File: src/rtl/fetch_redirect_ctrl_if.sv
`default_nettype none
// ============================================================================
//  Module      : fetch_redirect_ctrl_if
//  Description : Hazard-unit, cache-hit and redirect-target bundle seen by the
//                fetch next-PC controller, plus the controller's PC outputs.
//  Revision    : 1.0 - initial release
// ============================================================================
interface fetch_redirect_ctrl_if;
  logic        StallD;
  logic        Ihit;
  logic        Dhit;
  logic        JumpReg;
  logic        MistakeD;
  logic        BranchPrd;
  logic        Jump;
  logic [31:0] PCReg;
  logic [31:0] PCBranchD;
  logic [31:0] PCBranchF;
  logic [31:0] PCJump;
  logic [31:0] PCPlus4F;
  logic [31:0] NextPC;
  logic [2:0]  PCSel;
  logic        StallF;
  logic        FlushD;
  logic        RedirPend;

  // Pipeline side: supplies hazards, hits and targets, consumes next PC.
  modport master (
    output StallD, Ihit, Dhit, JumpReg, MistakeD, BranchPrd, Jump,
    output PCReg, PCBranchD, PCBranchF, PCJump, PCPlus4F,
    input  NextPC, PCSel, StallF, FlushD, RedirPend
  );

  // Controller side.
  modport slave (
    input  StallD, Ihit, Dhit, JumpReg, MistakeD, BranchPrd, Jump,
    input  PCReg, PCBranchD, PCBranchF, PCJump, PCPlus4F,
    output NextPC, PCSel, StallF, FlushD, RedirPend
  );
endinterface
`default_nettype wire

File: src/rtl/fetch_redirect_ctrl.sv
`default_nettype none
// ============================================================================
//  Module      : fetch_redirect_ctrl
//  Description : Next-PC arbitration for the fetch stage. Picks among
//                JumpReg > MistakeD > BranchPrd > Jump > PCPlus4F, and holds a
//                decode redirect that arrives during a cache miss so it can be
//                replayed on the first cycle fetch advances.
//  Options     : FETCH_REDIR_PERF_EN adds RedirCnt / MissCycCnt counters.
//  Revision    : 1.0 - initial release
// ============================================================================
module fetch_redirect_ctrl #(
  parameter logic [31:0] RESET_PC = 32'h0000_0000
`ifdef FETCH_REDIR_PERF_EN
  ,
  parameter int          CNT_W    = 32
`endif
) (
  input  wire logic             clk,
  input  wire logic             reset,
  fetch_redirect_ctrl_if.slave  bus
`ifdef FETCH_REDIR_PERF_EN
  ,
  output logic [CNT_W-1:0]      RedirCnt,
  output logic [CNT_W-1:0]      MissCycCnt
`endif
);

  typedef enum logic [0:0] {
    RUN  = 1'b0,
    MISS = 1'b1
  } state_t;

  localparam logic [2:0] SEL_SEQ    = 3'd0;
  localparam logic [2:0] SEL_JUMP   = 3'd1;
  localparam logic [2:0] SEL_BPRD   = 3'd2;
  localparam logic [2:0] SEL_MIST   = 3'd3;
  localparam logic [2:0] SEL_JREG   = 3'd4;
  localparam logic [2:0] SEL_REPLAY = 3'd5;

  state_t      state;
  state_t      state_nxt;
  logic        pvalid;
  logic [31:0] ptarget;

  logic        go;
  logic        jr_q;
  logic        md_q;
  logic [31:0] pc_raw;
  logic [2:0]  sel;
  logic        flush;
  logic        cap_en;
  logic [31:0] cap_target;
  logic        release_p;

  // Decode redirects only count when decode is not stalled; fetch advances on Go.
  assign go   = bus.Ihit & bus.Dhit & ~bus.StallD;
  assign jr_q = bus.JumpReg  & ~bus.StallD;
  assign md_q = bus.MistakeD & ~bus.StallD;

  // Next-state and next-PC selection; redirect takes effect in the same cycle.
  always_comb begin
    state_nxt  = state;
    pc_raw     = bus.PCPlus4F;
    sel        = SEL_SEQ;
    flush      = 1'b0;
    cap_en     = 1'b0;
    cap_target = bus.PCReg;
    release_p  = 1'b0;
    case (state)
      RUN: begin
        if (go) begin
          if (jr_q) begin
            pc_raw = bus.PCReg;
            sel    = SEL_JREG;
            flush  = 1'b1;
          end else if (md_q) begin
            pc_raw = bus.PCBranchD;
            sel    = SEL_MIST;
            flush  = 1'b1;
          end else if (bus.BranchPrd) begin
            pc_raw = bus.PCBranchF;
            sel    = SEL_BPRD;
          end else if (bus.Jump) begin
            pc_raw = bus.PCJump;
            sel    = SEL_JUMP;
          end
        end else if (jr_q || md_q) begin
          // Fetch is frozen: remember the redirect and squash the decode slot now.
          cap_en     = 1'b1;
          cap_target = jr_q ? bus.PCReg : bus.PCBranchD;
          flush      = 1'b1;
          state_nxt  = MISS;
        end
      end
      MISS: begin
        // Younger redirects and fetch-stage predictions are ignored until replay.
        if (go) begin
          pc_raw    = ptarget;
          sel       = SEL_REPLAY;
          flush     = 1'b1;
          release_p = 1'b1;
          state_nxt = RUN;
        end
      end
      default: state_nxt = RUN;
    endcase
  end

  // Reset overrides every output; the low two PC bits are always cleared.
  assign bus.NextPC    = (reset ? pc_raw : RESET_PC) & ~32'h3;
  assign bus.PCSel     = reset ? sel : SEL_SEQ;
  assign bus.StallF    = ~go | ~reset;
  assign bus.FlushD    = flush | ~reset;
  assign bus.RedirPend = pvalid;

  // State and pending-redirect registers.
  always_ff @(posedge clk or negedge reset) begin
    if (!reset) begin
      state   <= RUN;
      pvalid  <= 1'b0;
      ptarget <= 32'h0;
    end else begin
      state <= state_nxt;
      if (cap_en) begin
        pvalid  <= 1'b1;
        ptarget <= cap_target;
      end else if (release_p) begin
        pvalid  <= 1'b0;
      end
    end
  end

`ifdef FETCH_REDIR_PERF_EN
  // Event counters: taken non-sequential redirects and I-cache miss cycles.
  always_ff @(posedge clk or negedge reset) begin
    if (!reset) begin
      RedirCnt   <= '0;
      MissCycCnt <= '0;
    end else begin
      if (go && (sel != SEL_SEQ)) begin
        RedirCnt <= RedirCnt + CNT_W'(1);
      end
      if (!bus.Ihit) begin
        MissCycCnt <= MissCycCnt + CNT_W'(1);
      end
    end
  end
`endif

endmodule
`default_nettype wire

File: src/flat_wrapper.sv
// flat-port wrapper written by rule: the top's interface ports become plain ports
module fetch_redirect_ctrl_flat 
#(
  parameter logic [31:0] RESET_PC = 32'h0000_0000

)
  (clk, reset, bus_StallD, bus_Ihit, bus_Dhit, bus_JumpReg, bus_MistakeD, bus_BranchPrd, bus_Jump, bus_PCReg, bus_PCBranchD, bus_PCBranchF, bus_PCJump, bus_PCPlus4F, bus_NextPC, bus_PCSel, bus_StallF, bus_FlushD, bus_RedirPend);
  fetch_redirect_ctrl_if bus_i ();
  input  wire logic clk;
  input  wire logic reset;
  input wire logic [$bits(bus_i.StallD)-1:0] bus_StallD;
  input wire logic [$bits(bus_i.Ihit)-1:0] bus_Ihit;
  input wire logic [$bits(bus_i.Dhit)-1:0] bus_Dhit;
  input wire logic [$bits(bus_i.JumpReg)-1:0] bus_JumpReg;
  input wire logic [$bits(bus_i.MistakeD)-1:0] bus_MistakeD;
  input wire logic [$bits(bus_i.BranchPrd)-1:0] bus_BranchPrd;
  input wire logic [$bits(bus_i.Jump)-1:0] bus_Jump;
  input wire logic [$bits(bus_i.PCReg)-1:0] bus_PCReg;
  input wire logic [$bits(bus_i.PCBranchD)-1:0] bus_PCBranchD;
  input wire logic [$bits(bus_i.PCBranchF)-1:0] bus_PCBranchF;
  input wire logic [$bits(bus_i.PCJump)-1:0] bus_PCJump;
  input wire logic [$bits(bus_i.PCPlus4F)-1:0] bus_PCPlus4F;
  output wire logic [$bits(bus_i.NextPC)-1:0] bus_NextPC;
  output wire logic [$bits(bus_i.PCSel)-1:0] bus_PCSel;
  output wire logic [$bits(bus_i.StallF)-1:0] bus_StallF;
  output wire logic [$bits(bus_i.FlushD)-1:0] bus_FlushD;
  output wire logic [$bits(bus_i.RedirPend)-1:0] bus_RedirPend;
  assign bus_i.StallD = bus_StallD;
  assign bus_i.Ihit = bus_Ihit;
  assign bus_i.Dhit = bus_Dhit;
  assign bus_i.JumpReg = bus_JumpReg;
  assign bus_i.MistakeD = bus_MistakeD;
  assign bus_i.BranchPrd = bus_BranchPrd;
  assign bus_i.Jump = bus_Jump;
  assign bus_i.PCReg = bus_PCReg;
  assign bus_i.PCBranchD = bus_PCBranchD;
  assign bus_i.PCBranchF = bus_PCBranchF;
  assign bus_i.PCJump = bus_PCJump;
  assign bus_i.PCPlus4F = bus_PCPlus4F;
  assign bus_NextPC = bus_i.NextPC;
  assign bus_PCSel = bus_i.PCSel;
  assign bus_StallF = bus_i.StallF;
  assign bus_FlushD = bus_i.FlushD;
  assign bus_RedirPend = bus_i.RedirPend;
  fetch_redirect_ctrl #(.RESET_PC(RESET_PC)) u_core (.clk(clk), .reset(reset), .bus(bus_i));
endmodule
File: config.mk
export PLATFORM = asap7
export DESIGN_NAME = fetch_redirect_ctrl_flat
export DESIGN_NICKNAME = d
export VERILOG_FILES = /design/src/rtl/fetch_redirect_ctrl_if.sv /design/src/rtl/fetch_redirect_ctrl.sv /design/src/flat_wrapper.sv
export SDC_FILE = /design/constraint.sdc
export NUM_CORES = 1
export LEC_CHECK = 0
export BUFFER_PORTS_ARGS = -buffer_cell BUFx2_ASAP7_75t_R
export CORE_UTILIZATION = 45
export CORNER = BC
export DETAILED_ROUTE_END_ITERATION = 6
export PLACE_DENSITY_LB_ADDON = 0.12
export SETUP_SLACK_MARGIN = 20.0
export SKIP_LAST_GASP = 1
export SYNTH_ARGS = -nofsm -noshare
export SYNTH_HDL_FRONTEND = slang
export SYNTH_SLANG_ARGS = --single-unit
File: constraint.sdc
# times in ps, capacitances in fF
create_clock -name clk -period 175 [get_ports clk]
set_input_delay 17.5 -clock clk [delete_from_list [all_inputs] [get_ports clk]]
set_output_delay 17.5 -clock clk [all_outputs]
set_load 2 [all_outputs]
==> flow_summary.yaml, run 1 <==
setup_path:
  crit_path_cell_trace: "BUFx3 -> OR3x1 -> BUFx6f -> OA222x2 -> OA21x2 -> BUFx2"
  crit_buf_inv: 3
  worstReg2RegStart: "u_core.state"
  cpPeakStageDelay_ps: 47
  crit_type: "register to output port"
  worst_ep_required_time_ps: 158
  setup.worst_path.start: "u_core.state"
  path_max_fanout: 22
  arrival_ps: 207
  worst_path_max_delay_cell: "DFFASRHQNx1"
  critPathTopFamily: "buffers and inverters"
  endpoint_kind: "output port"
  cp-start-kind: "register"
global_routing:
  grtUsageTotal_pct: 13.1
  grt_overflow: 0
  grt_pass1_wl_um: 3020
  grt_pass1_vias: 6232
  grt_max_degree: 36
floorplanning:
  core_area_um2: 125
  start_util_pct: 46.4
  std_cell_rows: 41
  dieHeight_um: 13.4
  pin_count: 207
  fp.dieW_um: 13.4
  die_area_um2: 178
placement:
  gp_congestion: 0.567
  dp_hpwl_um: 1430
  dpl_worst_slack_ps: -7.11
  placed_cells: 797
  port_buffers: 194
yosys:
  yosys-top-cells-count: "AO21x1, AND2x2, BUFx2"
  synth_cell_types: 23
  avgSynthCellArea_um2: 0.114
  synth.most_common_cell: "AO21x1"
  synth_top_area_cell: "DFFASRHQNx1"
  netlist_area_um2: 58.0
  ys_async_sr_fraction_pct: 100
  ys_seq_elements: 32
  synth_area_leaders: "DFFASRHQNx1, AO21x1, AND2x2"
  seq_area_frac_synth_pct: 20.9
  ys_warn_count: 1
  ys.flop_type: "DFFASRHQNx1"
  netlist_instances: 509
  synth_top_cell_area_share_pct: 20.9
pwr:
  ir_drop_mv: 7.57
  p_int_uw: 868
  p_sw_uw: 465
  power_per_cell_area_nw_per_um2: 16500
  pwr-share-clk_pct: 15.6
  switching_share_pct: 34.9
  combinationalPowerShare_pct: 52.5
  power.leakage_nw: 48.6
  p_seq_share_pct: 32.0
clock_network:
  cts_tree: "done"
  clockRootBuffer: "BUFx4"
  clockBufferDepth: 2
  cts_sinks: 32
  insertion_delay_ps: 40
  clkTransAtPathRegs_ps: 16
  numCtsBuffers: 5
  htree_levels: 2
drt:
  remaining_drc_errors: 0
  drtIter0Drc: 204
  post_drt_via_cell_ratio: 7.84
  wire_per_inst_um: 2.48
  wl_um: 2040
  antenna_left: 0
  drt_pass1_iterations: 4
  via_count: 6447
worst_hold_path:
  hold_path_class: "primary input to register"
  hold_path_startpoint: "bus_PCBranchD[19]"
sta:
  fmax_mhz: 4460
  rsz0062_at_grt: "true"
  fin_crit_sh_pct: 128
  setup_viol: 64
  hold_viol: 0
  tightest_slew_ps: 57.1
  worst_clock_skew_ps: 1.51
  slew_viol_final: 0
  layout_setup_ws_ps: -49.0
  period_needed_ps: 224
  relSlewSlack_pct: 82.2
cells_and_area:
  areaGrowthSynthToFinish_pct: 39.1
  diodes: 0
  utilization_pct: 64.6
  finalNetCount: 909
  fin_cells: 822
  drive_above_1_share_pct: 62.4
flow_run:
  drv_cap: 0
outcome:
  status: "finished, violations left"
  violations: "negative setup slack"
[worst paths after layout]
| path | end | slack (ps) | cells past startpoint |
|---|---|---|---|
| worst max-delay path | bus_NextPC[25] | -49 | 6 |
| worst min-delay path | u_core.ptarget[19] | 2 | 3 |
| worst max register to register | u_core.ptarget[12] | -13 | 8 |
| worst min register to register | u_core.bus.RedirPend | 50 | 2 |
| max in group asynchronous | u_core.ptarget[27] | 141 | 3 |
| min in group asynchronous | u_core.ptarget[24] | 9 | 3 |
[worst min-delay path, delay by kind of cell]
kind,cells,cell delay (ps)
compound gates,2,28
buf+inv,1,11
[timing repair]
action	in CTS	in global routing
cloned	0	7
endpoints found under the setup margin	34	62
endpoints found under the hold margin	18	0
gates resized for setup	3	44
hold buffers	2	0
pin swaps	0	0
setup buffers	2	7
[area by class of cell]
cell class	instances	area [um2]
well taps	82	2.39
clock buffers	7	0.816
flip-flops and latches	32	12.1
fillers	693	44.3
tie cells	34	1.49
multi-input cells	379	40.4
inverters	38	1.74
repair buffers	250	21.8
[stage by stage]
step	instance area [um2]	hold slack [ps]	total power, mW	setup TNS (ps)
6_report	80.7	2.20	1.33	-1774
5_1_grt	80.7	1.83	1.37	-2082
4_1_cts	77.3	2.14	1.27	-1371
3_5_place_dp	76.0	40.0	1.06	-134
3_3_place_gp	76.0	39.6	1.05	-58.5
2_1_floorplan	59.5	0.597	0.873	0
[cell families after synthesis]
group / share of synthesized area [%]
compound gates: 43.1
buf+inv: 10.9
flops: 20.9
other cells: 0.151
simple gates: 25.0
[cell usage in the layout (no fill, tap or decap)]
master       instances
TIELOx1              2
BUFx12               1
AO221x1             30
AND4x2               2
BUFx3               19
BUFx2              195
NAND2x1              2
BUFx4f               1
OA222x2             30
NOR2x1              17
AO21x1              92
NOR2x2              15
AOI21x1              2
BUFx4                5
INVx1               36
BUFx6f              31
BUFx12f              5
OAI21x1              1
OA21x2              34
OA211x2             30
INVx2                1
TIEHIx1             32
INVx5                1
AND4x1               1
OR4x1               30
DFFASRHQNx1         32
OR3x1                1
OR2x2                1
AND2x2              91
[flip-flops by register name, indices dropped and copies added (netlist names)]
signal and cells:
u_core.bus.RedirPend 1, u_core.ptarget 30, u_core.state 1
[routing by layer]
| metal | wire, um | vias up | track usage, % |
|---|---|---|---|
| M6 | 0 | 0 | 0 |
| M2 | 654 | 3300 | 28.3 |
| M4 | 312 | 124 | 4.52 |
| M7 | 0 | - | 0 |
| M1 | - | 2321 | - |
| M5 | 141 | 0 | 5.87 |
| M3 | 932 | 702 | 25.6 |
[power groups by stage]
stage,sequential (mW),clock [mW],combinational [mW]
4_1_cts,0.411,0.209,0.648
3_5_place_dp,0.417,0,0.639
6_report,0.426,0.207,0.699
3_3_place_gp,0.416,0,0.632
5_1_grt,0.431,0.217,0.726
2_1_floorplan,0.410,0,0.462
Power figures use the tool's default switching activity.
==> inputs of run 2 (changes only) <==
- SETUP_SLACK_MARGIN: 20.0 -> not set
==> run 2 against run 1 <==
Effect of this change: the run still ends with negative setup slack unresolved; maximum frequency fell by 0.52%; total power down 4.1%; cell count up 0.49%; non-clock buffer count is 3 higher; design area shrank 2.4%; hold slack got worse by 0.89 ps; die area unchanged; sequential share of layout area up 0.37 points; sequential power down 4%; clock skew is 0.27 ps higher; largest cell class unchanged; largest power group unchanged.
==> flow_summary.yaml, run 2 (synthesized netlist as in run 1, its figures left out) <==
pwr:
  power_per_cell_area_nw_per_um2: 16200
  finalPower_mw: 1.28
  ir_drop_mv: 9.21
  power.leakage_nw: 46.1
floorplanning:
  core_area_um2: 125
  dieHeight_um: 13.4
  fp.dieW_um: 13.4
  die_area_um2: 178
  std_cell_rows: 41
  start_util_pct: 46.4
  pin_count: 207
drt:
  drtIter0Drc: 127
  drt_pass1_iterations: 4
  remaining_drc_errors: 0
  antenna_left: 0
  via_count: 6376
  wl_um: 1930
  wire_per_inst_um: 2.34
  post_drt_via_cell_ratio: 7.72
global_routing:
  grt_pass1_wl_um: 2950
  grt_max_degree: 41
  grtUsageTotal_pct: 12.9
  grt_pass1_vias: 6124
  grt_overflow: 0
sta:
  hold_viol: 0
  worst_clock_skew_ps: 1.78
  tightest_slew_ps: 61.7
  fmax_mhz: 4440
  slew_viol_final: 0
  layout_setup_ws_ps: -50.2
  fin_crit_sh_pct: 129
  setup_viol: 55
  period_needed_ps: 225
  rsz0062_at_grt: "true"
  fin_hold_ws_ps: 1.31
  relSlewSlack_pct: 80.7
setup_path:
  cp-start-kind: "register"
  crit_type: "register to output port"
  rr_worst_depth: 7
  endpoint_kind: "output port"
  worstReg2RegStart: "u_core.state"
  cpPeakStageDelay_ps: 47
  reg2reg_to: "u_core.ptarget[9]"
  crit_buf_inv: 3
  critPathTopFamily: "buffers and inverters"
  path_max_fanout: 12
  worst_ep_required_time_ps: 158
  crit_cells: 6
  worst_path_max_delay_cell: "DFFASRHQNx1"
  setup.worst_path.start: "u_core.state"
  arrival_ps: 208
  crit_path_cell_trace: "BUFx3 -> OR3x2 -> BUFx6f -> OA222x2 -> OA21x2 -> BUFx2"
  r2r_slack_ps: -5
worst_hold_path:
  hold_path_class: "primary input to register"
  min_path_cells: 3
  hold_path_startpoint: "bus_PCBranchD[14]"
  hold_path_end: "u_core.ptarget[14]"
clock_network:
  clkTransAtPathRegs_ps: 16
  numCtsBuffers: 5
  cts_tree: "done"
  insertion_delay_ps: 42
  htree_levels: 2
  clockBufferDepth: 2
  cts_sinks: 32
  clockRootBuffer: "BUFx4"
cells_and_area:
  largest_register: "u_core.ptarget"
  final_common_cell: "BUFx2"
  seq_area_um2: 12.1
  utilization_pct: 63.0
  drive_above_1_share_pct: 60.8
  diodes: 0
  finalNetCount: 912
  largest_reg_flops: 30
  fillers: 760
  finalInstanceArea_um2: 78.8
  final_cell_mix: "BUFx2, AO21x1, AND2x2, INVx1, OA21x2"
  areaGrowthSynthToFinish_pct: 35.8
  fin_cells: 826
  multi_input_comb_area_um2: 39.5
outcome:
  status: "finished, violations left"
  violations: "negative setup slack"
placement:
  gp_congestion: 0.569
  placed_cells: 802
  port_buffers: 194
  placed_cell_area_um2: 76.3
  dp_hpwl_um: 1430
flow_run:
  drv_cap: 0
run 2: worst reg2reg max path, stage delays in order (launching register included):
cell,delay [ps]
DFFASRHQNx1,47
BUFx3,17
BUFx3,13
BUFx6f,12
AND4x2,30
BUFx6f,25
NOR2x1,15
AO21x1,17
run 2: repair_timing:
action,4_1_cts,5_1_grt
setup buffers,1,3
resized for setup,5,12
cloned,1,1
hold endpoints to repair,27,9
setup endpoints to repair,32,33
pin swaps,0,6
hold buffers,1,9
run 2: per-layer routing:
metal	track usage, %	up-vias	wire [um]
M4	5.37	129	295
M1	-	2328	-
M2	28.5	3284	652
M5	5.36	0	128
M7	0	-	0
M6	0	0	0
M3	24.5	635	857
run 2: area by class of cell:
cell class,instances,share of cell area (%)
inverter,38,2.20
sequential,32,15.4
multi-input combinational,379,50.2
timing repair buffer,253,26.2
clock buffer,8,1.06
tap,82,3.04
tie,34,1.89
run 2: power breakdown:
| group | switching, mW | internal [mW] |
|---|---|---|
| clock | 0.0967 | 0.108 |
| combinational | 0.286 | 0.377 |
| sequential | 0.0596 | 0.350 |
| total | 0.442 | 0.836 |
run 2: through the flow:
| step | TNS, ps | worst slack [ps] |
|---|---|---|
| after floorplan | 0 | 4.06 |
| after detailed placement | -30.4 | -2.03 |
| after global placement | -10.0 | -0.990 |
| after global routing | -1841 | -56.4 |
| after CTS | -1476 | -49.5 |
| final | -1544 | -50.2 |
run 2: worst max path at each step:
stage,to
after floorplan,bus_NextPC[10]
after global placement,bus_NextPC[6]
after detailed placement,bus_NextPC[15]
after CTS,bus_NextPC[2]
after global routing,bus_NextPC[23]
final,bus_NextPC[23]
==> inputs of run 3 (changes only) <==
- RECOVER_POWER: not set -> 25
==> run 3 against run 2 <==
Effect of this change: the flow still finishes with violations (negative setup slack); maximum frequency hardly changed; critical path depth is the same; clock power is essentially flat; global-route usage did not move; utilization is 0.12 points lower; wire length is essentially flat; clock-buffer cell count stayed put; flip-flop and latch count unchanged; total power barely moved; critical path type unchanged; largest cell class unchanged.
==> flow_summary.yaml, run 3 (synthesized netlist as in run 1, its figures left out) <==
outcome:
  status: "finished, violations left"
  violations: "negative setup slack"
clock_network:
  clockBufferDepth: 2
  insertion_delay_ps: 42
  clkTransAtPathRegs_ps: 15
  clockRootBuffer: "BUFx4"
  htree_levels: 2
  numCtsBuffers: 5
  cts_sinks: 32
  cts_tree: "done"
cells_and_area:
  largest_reg_flops: 30
  final_cell_mix: "BUFx2, AO21x1, AND2x2, INVx1, OA21x2"
  largest_register: "u_core.ptarget"
  drive_above_1_share_pct: 60.8
  fillers: 763
  diodes: 0
  final_common_cell: "BUFx2"
  finalNetCount: 912
  areaGrowthSynthToFinish_pct: 35.5
sta:
  period_needed_ps: 225
  tns_ps: -1551
  setup_viol: 56
  layout_setup_ws_ps: -50.1
  relSlewSlack_pct: 65.4
  rsz0062_at_grt: "true"
  tightest_slew_ps: 111
  fmax_mhz: 4440
  worst_clock_skew_ps: 1.73
  hold_viol: 0
  slew_viol_final: 0
  fin_crit_sh_pct: 129
floorplanning:
  dieHeight_um: 13.4
  start_util_pct: 46.4
  core_area_um2: 125
  fp.dieW_um: 13.4
  pin_count: 207
  die_area_um2: 178
  std_cell_rows: 41
drt:
  remaining_drc_errors: 0
  post_drt_via_cell_ratio: 7.72
  via_count: 6373
  drtIter0Drc: 133
  wire_per_inst_um: 2.34
  wl_um: 1930
  antenna_left: 0
  drt_pass1_iterations: 4
pwr:
  p_seq_share_pct: 32.1
  switching_share_pct: 34.6
  power.leakage_nw: 45.9
  p_sw_uw: 442
  pwr-share-clk_pct: 16.1
  p_int_uw: 835
  power_per_cell_area_nw_per_um2: 16200
  combinationalPowerShare_pct: 51.8
  ir_drop_mv: 9.23
setup_path:
  path_max_fanout: 12
  endpoint_kind: "output port"
  arrival_ps: 208
  crit_type: "register to output port"
  worst_ep_required_time_ps: 158
  cp-start-kind: "register"
placement:
  gp_congestion: 0.569
  dpl_worst_slack_ps: -2.03
  port_buffers: 194
  dp_hpwl_um: 1430
global_routing:
  grtUsageTotal_pct: 12.9
  grt_pass1_vias: 6124
  grt_max_degree: 41
  grt_overflow: 0
  grt_pass1_wl_um: 2950
worst_hold_path:
  hold_path_class: "primary input to register"
flow_run:
  drv_cap: 0
run 3: cell types whose count changed in the layout (fill, tap and decap cells not counted):
cell / previous run / this run
BUFx2: 202 / 204
BUFx6f: 25 / 23
run 3: critical path, cell delays in order, from the launching register on:
cell         delay [ps]
DFFASRHQNx1          47
BUFx3                18
OR3x2                30
BUFx6f               19
OA222x2              21
OA21x2               13
BUFx2                15
run 3: what timing repair did:
item,4_1_cts,5_1_grt
setup endpoints to repair,32,33
resized for setup,5,12
setup buffers,1,3
pin swaps,0,6
hold buffers,1,9
cloned,1,1
hold endpoints to repair,27,9
run 3: per-stage QoR:
step | cells | utilization [%] | instance area (um2) | total power [mW] | hold slack (ps)
4_1_cts | 813 | 62.0 | 77.4 | 1.27 | 0.136
6_report | 826 | 62.9 | 78.6 | 1.28 | 1.59
3_5_place_dp | 802 | 61.0 | 76.3 | 1.05 | 37.0
3_3_place_gp | 802 | 61.0 | 76.3 | 1.05 | 37.5
2_1_floorplan | 541 | - | 59.4 | 0.872 | 0.597
5_1_grt | 826 | 62.9 | 78.6 | 1.32 | -0.0344
run 3: layout make-up:
| cell class | count | area [um2] | share of cell area (%) |
|---|---|---|---|
| multi-input cells | 379 | 39.5 | 50.3 |
| repair buffers | 253 | 20.5 | 26.1 |
| flip-flops and latches | 32 | 12.1 | 15.4 |
| well taps | 82 | 2.39 | 3.04 |
| inverters | 38 | 1.74 | 2.21 |
| tie cells | 34 | 1.49 | 1.89 |
| clock buffers | 8 | 0.831 | 1.06 |
run 3: layer usage:
metal | GRT usage (%) | wire length, um | vias up
M1 | - | - | 2328
M2 | 28.5 | 654 | 3280
M3 | 24.5 | 857 | 636
M4 | 5.37 | 293 | 129
M5 | 5.36 | 128 | 0
M6 | 0 | 0 | 0
M7 | 0 | 0 | -
run 3: final timing paths:
check	from	to	slack, ps	depth (start not counted)
setup reg to reg	u_core.state	u_core.ptarget[9]	-5	7
hold / removal	bus_PCBranchD[26]	u_core.ptarget[26]	2	3
min in group asynchronous	reset	u_core.ptarget[27]	13	3
max in group asynchronous	reset	u_core.ptarget[30]	99	4
setup / recovery	u_core.state	bus_NextPC[23]	-50	6
hold reg to reg	u_core.bus.RedirPend	u_core.bus.RedirPend	50	2
run 3: power by group through the flow:
| stage | registers (mW) | logic, mW | clock network [mW] |
|---|---|---|---|
| detailed placement | 0.416 | 0.639 | 0 |
| floorplan | 0.410 | 0.462 | 0 |
| CTS | 0.410 | 0.648 | 0.208 |
| global placement | 0.415 | 0.634 | 0 |
| finish | 0.410 | 0.662 | 0.205 |
| global route | 0.415 | 0.689 | 0.218 |
